--- src/rtl/axa_issue_ctrl_pkg.sv ---
// axa_issue_ctrl_pkg
//   Shared definitions for the AXA issue/interlock controller:
//   default sizing, register-id width, controller state encodings and
//   operand source types used by decode.
package axa_issue_ctrl_pkg;

  localparam int unsigned AXA_NREGS     = 16;
  localparam int unsigned AXA_DEPTH     = 4;
  localparam int unsigned AXA_FLUSH_CYC = 1;
  localparam int unsigned AXA_REG_W     = $clog2(AXA_NREGS);

  typedef enum logic [2:0] {
    ST_RUN,
    ST_BJWAIT,
    ST_FLUSH,
    ST_DRAIN,
    ST_HALT
  } issue_state_e;

  typedef enum logic [1:0] {
    SRC_IMM,
    SRC_REG,
    SRC_ADDR,
    SRC_NONE
  } src_type_e;

  // Source types that read the register file during reg read
  function automatic logic src_is_reg(input src_type_e s);
    return (s == SRC_REG) || (s == SRC_ADDR);
  endfunction

endpackage

--- src/rtl/axa_scoreboard.sv ---
// axa_scoreboard
//   Per-register pending-write counters (0..DEPTH) for the AXA issue
//   controller.
//   Ports:
//     clk, reset              clock, async active-low reset
//     inc_en/inc_id           a writer of inc_id was issued
//     dec_en/dec_id           a writer of dec_id retired
//     q0_id/q1_id             query ids (source, destination)
//     q0_busy/q1_busy         query register has an outstanding write
//     all_clear               no register has an outstanding write
//     inc_ovf/dec_unf         increment at DEPTH / decrement at 0 (saturated)
//   Config: AXA_ISSUE_BYPASS_EN waives busy for a register whose last
//   pending write retires this cycle (dec_en/dec_id double as bypass ids).
module axa_scoreboard
  import axa_issue_ctrl_pkg::*;
#(
  parameter  int unsigned NREGS = AXA_NREGS,
  parameter  int unsigned DEPTH = AXA_DEPTH,
  localparam int unsigned ID_W  = $clog2(NREGS),
  localparam int unsigned CNT_W = $clog2(DEPTH + 1)
) (
  input  logic            clk,
  input  logic            reset,
  input  logic            inc_en,
  input  logic [ID_W-1:0] inc_id,
  input  logic            dec_en,
  input  logic [ID_W-1:0] dec_id,
  input  logic [ID_W-1:0] q0_id,
  input  logic [ID_W-1:0] q1_id,
  output logic            q0_busy,
  output logic            q1_busy,
  output logic            all_clear,
  output logic            inc_ovf,
  output logic            dec_unf
);

  logic [CNT_W-1:0] pend_q [NREGS];
  logic [CNT_W-1:0] pend_d [NREGS];
  logic [NREGS-1:0] inc_hit;
  logic [NREGS-1:0] dec_hit;

  always_comb begin
    inc_hit   = '0;
    dec_hit   = '0;
    inc_ovf   = 1'b0;
    dec_unf   = 1'b0;
    all_clear = 1'b1;
    for (int unsigned i = 0; i < NREGS; i++) begin
      inc_hit[i] = inc_en && (inc_id == ID_W'(i));
      dec_hit[i] = dec_en && (dec_id == ID_W'(i));
      pend_d[i]  = pend_q[i];
      // Simultaneous issue and retire on the same register cancel out
      if (inc_hit[i] && !dec_hit[i]) begin
        if (pend_q[i] == CNT_W'(DEPTH)) inc_ovf = 1'b1;
        else                            pend_d[i] = pend_q[i] + 1'b1;
      end else if (dec_hit[i] && !inc_hit[i]) begin
        if (pend_q[i] == '0) dec_unf = 1'b1;
        else                 pend_d[i] = pend_q[i] - 1'b1;
      end
      if (pend_q[i] != '0) all_clear = 1'b0;
    end
  end

  always_comb begin
    q0_busy = (pend_q[q0_id] != '0);
    q1_busy = (pend_q[q1_id] != '0);
`ifdef AXA_ISSUE_BYPASS_EN
    // Last outstanding write retiring now: reg-write forwards the result
    if (dec_en && (dec_id == q0_id) && (pend_q[q0_id] == CNT_W'(1))) q0_busy = 1'b0;
    if (dec_en && (dec_id == q1_id) && (pend_q[q1_id] == CNT_W'(1))) q1_busy = 1'b0;
`endif
  end

  always_ff @(posedge clk or negedge reset) begin
    if (!reset) begin
      for (int unsigned i = 0; i < NREGS; i++) pend_q[i] <= '0;
    end else begin
      for (int unsigned i = 0; i < NREGS; i++) pend_q[i] <= pend_d[i];
    end
  end

endmodule

--- src/rtl/axa_issue_ctrl.sv ---
// axa_issue_ctrl
//   Issue/interlock controller for the 4-stage AXA pipeline. Decides each
//   cycle whether the decoded instruction enters register read, tracks
//   pending register writes, serialises branch resolution and drains the
//   pipe on sys.
//   Ports:
//     clk, reset                     clock, async active-low reset
//     issue_valid/dst/src/src_rd/wr/bj/sys   decoded instruction
//     retire_valid/wr/dst            instruction leaving reg-write
//     bj_resolve/bj_taken            branch outcome pulse
//     issue_ok                       instruction accepted (combinational)
//     stall                          decode must hold pc/ir
//     flush                          squash fetch/decode contents
//     halt                           sticky, sys has drained
//     inflight                       issued but unretired count
//   Config: define AXA_ISSUE_BYPASS_EN to let a dependent instruction issue
//   in its producer's retire cycle (reg-write must forward).
module axa_issue_ctrl
  import axa_issue_ctrl_pkg::*;
#(
  parameter  int unsigned NREGS     = AXA_NREGS,
  parameter  int unsigned DEPTH     = AXA_DEPTH,
  parameter  int unsigned FLUSH_CYC = AXA_FLUSH_CYC,
  localparam int unsigned ID_W      = $clog2(NREGS),
  localparam int unsigned INF_W     = $clog2(DEPTH) + 1
) (
  input  logic             clk,
  input  logic             reset,
  input  logic             issue_valid,
  input  logic [ID_W-1:0]  issue_dst,
  input  logic [ID_W-1:0]  issue_src,
  input  logic             issue_src_rd,
  input  logic             issue_wr,
  input  logic             issue_bj,
  input  logic             issue_sys,
  input  logic             retire_valid,
  input  logic             retire_wr,
  input  logic [ID_W-1:0]  retire_dst,
  input  logic             bj_resolve,
  input  logic             bj_taken,
  output logic             issue_ok,
  output logic             stall,
  output logic             flush,
  output logic             halt,
  output logic [INF_W-1:0] inflight
);

  localparam int unsigned FC_W = (FLUSH_CYC > 1) ? $clog2(FLUSH_CYC) : 1;

  issue_state_e     state_q, state_d;
  logic [INF_W-1:0] inflight_q, inflight_d;
  logic [FC_W-1:0]  flush_cnt_q, flush_cnt_d;

  logic src_busy, dst_busy, all_clear;
  logic sb_inc_ovf, sb_dec_unf;
  logic hazard;
  logic inf_ovf, inf_unf;
  logic bj_stray;

  axa_scoreboard #(
    .NREGS (NREGS),
    .DEPTH (DEPTH)
  ) u_sb (
    .clk       (clk),
    .reset     (reset),
    .inc_en    (issue_ok & issue_wr),
    .inc_id    (issue_dst),
    .dec_en    (retire_valid & retire_wr),
    .dec_id    (retire_dst),
    .q0_id     (issue_src),
    .q1_id     (issue_dst),
    .q0_busy   (src_busy),
    .q1_busy   (dst_busy),
    .all_clear (all_clear),
    .inc_ovf   (sb_inc_ovf),
    .dec_unf   (sb_dec_unf)
  );

  // Destination is always checked: the ALU reads it as an operand
  always_comb begin
    hazard   = (issue_src_rd & src_busy) | dst_busy;
    issue_ok = issue_valid & (state_q == ST_RUN) & ~hazard &
               (inflight_q < INF_W'(DEPTH));
    stall    = (issue_valid & ~issue_ok) | (state_q != ST_RUN);
    flush    = (state_q == ST_FLUSH);
    halt     = (state_q == ST_HALT);
    inflight = inflight_q;
  end

  always_comb begin
    inflight_d = inflight_q;
    inf_ovf    = 1'b0;
    inf_unf    = 1'b0;
    if (issue_ok && !retire_valid) begin
      if (inflight_q == INF_W'(DEPTH)) inf_ovf = 1'b1;
      else                             inflight_d = inflight_q + 1'b1;
    end else if (retire_valid && !issue_ok) begin
      if (inflight_q == '0) inf_unf = 1'b1;
      else                  inflight_d = inflight_q - 1'b1;
    end
  end

  always_comb begin
    state_d     = state_q;
    flush_cnt_d = flush_cnt_q;
    bj_stray    = bj_resolve && (state_q != ST_BJWAIT);
    case (state_q)
      ST_RUN: begin
        if (issue_ok && issue_bj)       state_d = ST_BJWAIT;
        else if (issue_ok && issue_sys) state_d = ST_DRAIN;
      end
      ST_BJWAIT: begin
        if (bj_resolve) begin
          if (bj_taken) begin
            state_d     = ST_FLUSH;
            flush_cnt_d = FC_W'(FLUSH_CYC - 1);
          end else begin
            state_d = ST_RUN;
          end
        end
      end
      ST_FLUSH: begin
        if (flush_cnt_q == '0) state_d = ST_RUN;
        else                   flush_cnt_d = flush_cnt_q - 1'b1;
      end
      ST_DRAIN: begin
        if ((inflight_q == '0) && all_clear) state_d = ST_HALT;
      end
      ST_HALT: state_d = ST_HALT;
      default: state_d = ST_RUN;
    endcase
  end

  always_ff @(posedge clk or negedge reset) begin
    if (!reset) begin
      state_q     <= ST_RUN;
      inflight_q  <= '0;
      flush_cnt_q <= '0;
    end else begin
      state_q     <= state_d;
      inflight_q  <= inflight_d;
      flush_cnt_q <= flush_cnt_d;
    end
  end

`ifndef SYNTHESIS
  always_ff @(posedge clk) begin
    if (reset) begin
      if (bj_stray)
        $warning("axa_issue_ctrl: bj_resolve outside BJWAIT ignored");
      if (sb_inc_ovf || sb_dec_unf)
        $warning("axa_issue_ctrl: scoreboard counter saturated");
      if (inf_ovf || inf_unf)
        $warning("axa_issue_ctrl: inflight counter saturated");
    end
  end
`endif

endmodule

--- config.mk ---
export PLATFORM = asap7
export DESIGN_NAME = axa_issue_ctrl
export DESIGN_NICKNAME = d
export VERILOG_FILES = /design/src/rtl/axa_issue_ctrl_pkg.sv /design/src/rtl/axa_scoreboard.sv /design/src/rtl/axa_issue_ctrl.sv
export SDC_FILE = /design/constraint.sdc
export NUM_CORES = 1
export LEC_CHECK = 0
export BUFFER_PORTS_ARGS = -buffer_cell BUFx2_ASAP7_75t_R
export CELL_PAD_IN_SITES_DETAIL_PLACEMENT = 1
export CELL_PAD_IN_SITES_GLOBAL_PLACEMENT = 2
export CORE_MARGIN = 0.75
export CORE_UTILIZATION = 44
export CORNER = BC
export DETAILED_ROUTE_END_ITERATION = 12
export HOLD_SLACK_MARGIN = 10.0
export PLACE_DENSITY_LB_ADDON = 0.1
export SYNTH_ARGS = -nofsm -noshare
export SYNTH_HDL_FRONTEND = slang
export SYNTH_SLANG_ARGS = --single-unit
--- constraint.sdc ---
# times in ps, capacitances in fF
create_clock -name clk -period 545 [get_ports clk]
set_input_delay 27.25 -clock clk [delete_from_list [all_inputs] [get_ports clk]]
set_output_delay 27.25 -clock clk [all_outputs]
set_load 5 [all_outputs]
==> run summary <==
The start of the worst register-to-register path was u_sb.pend_q[43]. The first global-routing pass estimated 2.19 mm of wire. The total of endpoints with negative setup slack in the final report is 0, and the I/O pin count is 30.

Entering global routing, the biggest net connects 55 pins. At the worst endpoint, the arrival time is 436 ps. The die boundary height is 13.1 um.

The clock root buffer was BUFx4_ASAP7_75t_R. The worst-path maximum fanout works out to 23. 0 antenna diodes ended up in the layout. The routed design could run at a clock period as short as 393 ps. TritonCTS built the clock tree. Placed wire-length estimate after detailed placement: 1.10 mm. The flow ran to the end, and the final reports show no timing, DRC or antenna violations. Clock-pin slew on the worst setup and hold paths: 22 ps.

By instance count, the cell type seen most on the critical path is AO21x1_ASAP7_75t_R. In this run the mean area of a mapped cell was 0.128 sq um. The highest attainable clock frequency came out at 2540 MHz.

Routability-driven placement finished with a final weighted congestion of 0.571. The post-CTS setup repair buffer count was 0; the global-route total usage across every layer was 10.0%. The tools report the count of max-cap constraint violations as 0.

Buffers placed on the I/O ports in this run total 29. The number of vias after detailed routing is 4509, and the final period utilization is 72.1%. From synthesis to final layout, the design area changed by 11.0%. The core region is 132 sq um.

Final-layout fill cell count: 955. The logs give 20.5 sq um for the footprint of the flip-flops and latches and 0 for the overflow left after global routing. After synthesis the cells add up to 59.5 sq um. TritonCTS created 5 clock buffers. Tracing the worst setup path back leads to its startpoint at u_sb.pend_q[43]. The setup skew after layout is 4.71 ps.

For this design, the sink count on the clock tree is 54. In the routed design, unresolved DRC markers number 0. Summed over all layers, the routed wires come to 1.39 mm. After synthesis, the netlist uses 37 different library cells. The cell type with the highest aggregate area in the netlist is DFFASRHQNx1_ASAP7_75t_R. Endpoint class of the critical path: a flop.

The top cell type by area accounts for 34.4% of the synthesized area. The routed length per instance works out to 2.23 um. Traced cell by cell, the critical path runs through AND3x1 -> AOI211x1 -> OA211x2 -> AO21x1 -> OR5x1 -> INVx2 -> NAND2x1 -> FAx1 -> OR2x2 -> OAI21x1 -> AO21x1. The logs give 41.9% for the relative max-transition margin and 1 for the warning count from the yosys run. By area the synthesized netlist is led by DFFASRHQNx1_ASAP7_75t_R, AND3x1_ASAP7_75t_R, NAND2x1_ASAP7_75t_R, XNOR2x2_ASAP7_75t_R, INVx1_ASAP7_75t_R.

The slew at the pin closest to its max-slew limit is 186 ps. In the synthesized netlist, the cells that appear most often are INVx1_ASAP7_75t_R, DFFASRHQNx1_ASAP7_75t_R, AND3x1_ASAP7_75t_R. The die outline width came out at 13.1 um. Worst voltage drop across the vdd grid: 3.03 mV. The longest clock path from root to sink contains 2 buffers. The worst setup path is of the flop to flop kind. The largest individual stage delay along the critical path comes from the cell OR5x1_ASAP7_75t_R. The logs give 4217 for the via count of the first global-routing pass and 464 for the gate count of the mapped netlist. The async set-or-reset flop fraction in the synthesized netlist works out to 100%. The final number of hold-violating endpoints was 0. Dividing the detail-routed via count by the number of cells gives 7.24.

Kind of path behind the tightest hold check: primary input to asynchronous set/reset pin. The detail route stage leaves a number of antenna-violating nets equal to 0. The number of iterations in the first detailed-routing pass came out at 4. The multi-input combinational cells in the finished layout cover a total of 34.7 sq um.

The H-tree generated during clock tree synthesis spans 2 levels. In this design, the stage delay of the slowest critical-path cell is 71 ps. Clock latency on the worst-skew pair, taken at its later pin, is 47 ps.

The initialized floorplan defines 42 standard-cell rows. The power per cell area was 7530 mW/mm^2; the post-route cell area was 66.0 sq um. The post-route netlist has 24.1% of its cells at a drive strength greater than 1.

Setup repair after global routing left no endpoint under its margin. The layout net count was 562. The element type at the critical path start was a flop.

The max-slew violation count was 0. For this configuration, the core starts out at a cell density of 45.2%. Summing the sequential cell areas from Yosys gives 34.4% of the chip area.

The most frequent cell after synthesis is INVx1_ASAP7_75t_R. The first-iteration detailed-routing DRC count was 108. The final sum of negative setup slack was 0 ps; the area of the die was 172 sq um. The data required time of the worst path was 588 ps. The reported leakage power is 36.5 nW. The post-synthesis sequential element count came out at 54. In the synthesized netlist the dominant register cell turns out to be DFFASRHQNx1_ASAP7_75t_R.

Once placement finished, the instance area stood at 65.0 sq um.
-- layout make-up --
type | count | share of cell area [%]
tap | 84 | 3.71
sequential | 54 | 31.0
clock inverter | 2 | 0.287
multi-input combinational | 329 | 52.6
tie | 54 | 3.58
inverter | 64 | 4.31
timing repair buffer | 30 | 3.31
clock buffer | 6 | 1.13
-- through the flow --
step                      hold WS [ps]  power, W  worst slack (ps)  util [%]  cells
after floorplan                   10.3  0.000381               258         -    517
after global placement            38.5  0.000409               149      49.3    614
after detailed placement          38.6  0.000412               140      49.3    614
after CTS                         10.6  0.000500               151      50.1    623
after global routing              10.1  0.000516               137      50.1    623
final                             11.2  0.000497               152      50.1    623
-- state kept, by name, indices dropped and copies added (netlist names) --
register,cells
inflight,3
u_sb.pend_q,48
state_q,3
-- cells in the final DEF, fill, tap and decap left out --
cell	n
INVx1_ASAP7_75t_R	61
DFFASRHQNx1_ASAP7_75t_R	54
TIEHIx1_ASAP7_75t_R	54
AND3x1_ASAP7_75t_R	48
NAND2x1_ASAP7_75t_R	46
BUFx2_ASAP7_75t_R	30
AND2x2_ASAP7_75t_R	26
AND4x1_ASAP7_75t_R	24
AO21x1_ASAP7_75t_R	22
XNOR2x2_ASAP7_75t_R	18
OA21x2_ASAP7_75t_R	17
OR3x1_ASAP7_75t_R	15
AOI21x1_ASAP7_75t_R	15
NOR2x1_ASAP7_75t_R	14
OA211x2_ASAP7_75t_R	14
OR4x1_ASAP7_75t_R	12
AO221x1_ASAP7_75t_R	8
OAI21x1_ASAP7_75t_R	7
AOI211x1_ASAP7_75t_R	6
OR2x2_ASAP7_75t_R	6
NAND3x1_ASAP7_75t_R	5
BUFx4_ASAP7_75t_R	5
AND5x1_ASAP7_75t_R	4
XNOR2x1_ASAP7_75t_R	4
AOI22x1_ASAP7_75t_R	4
INVx2_ASAP7_75t_R	3
OA22x2_ASAP7_75t_R	3
OR5x1_ASAP7_75t_R	2
AO21x2_ASAP7_75t_R	2
AND3x2_ASAP7_75t_R	1
AO22x1_ASAP7_75t_R	1
AO32x1_ASAP7_75t_R	1
NOR3x1_ASAP7_75t_R	1
XOR2x2_ASAP7_75t_R	1
AO211x2_ASAP7_75t_R	1
FAx1_ASAP7_75t_R	1
INVx4_ASAP7_75t_R	1
INVx5_ASAP7_75t_R	1
BUFx12_ASAP7_75t_R	1
-- where the power goes --
part,switching [W],internal [W]
logic,0.0000945,0.0000854
clock network,0.0000518,0.0000374
registers,0.0000464,0.000181
total,0.000193,0.000304
-- repair_timing --
item                      4_1_cts  5_1_grt
gates resized for setup         0        0
hold endpoints to repair        1        0
hold buffers                    1        0
-- logic make-up after synthesis --
family,after synthesis,synth area share (%)
adders and majority gates,1,0.343
DFF,54,34.4
xor gates and xnor gates,23,6.30
and+or+nand+nor,204,32.0
AOI/OAI and AO/OA,101,19.8
other,1,0.0736
buffers and inverters,80,7.09
-- critical path: cells and delay by family, from the launching register on --
kind	cells	cell delay (ps)
flip-flops	1	58
buffers and inverters	1	60
AND/OR/NAND/NOR	4	150
AO/OA/AOI/OAI	5	82
adder cells (fa/ha/maj)	1	35
-- routing by layer --
layer / track usage, % / wire (um) / vias to the layer above
M1: - / - / 1703
M2: 23.9 / 552 / 2538
M3: 20.3 / 699 / 239
M4: 2.28 / 108 / 29
M5: 2.15 / 28 / 0
M6: 0 / 0 / 0
M7: 0 / 0 / -
-- worst paths after layout --
path	to	slack [ps]	cells past startpoint
worst max-delay path	inflight[2]	152	11
worst min-delay path	u_sb.pend_q[47]	11	1
worst max register to register	inflight[2]	152	11
worst min register to register	u_sb.pend_q[35]	39	1
max in group asynchronous	u_sb.pend_q[25]	493	1
min in group clk	state_q[2]	12	4
Power figures use the tool's default switching activity.
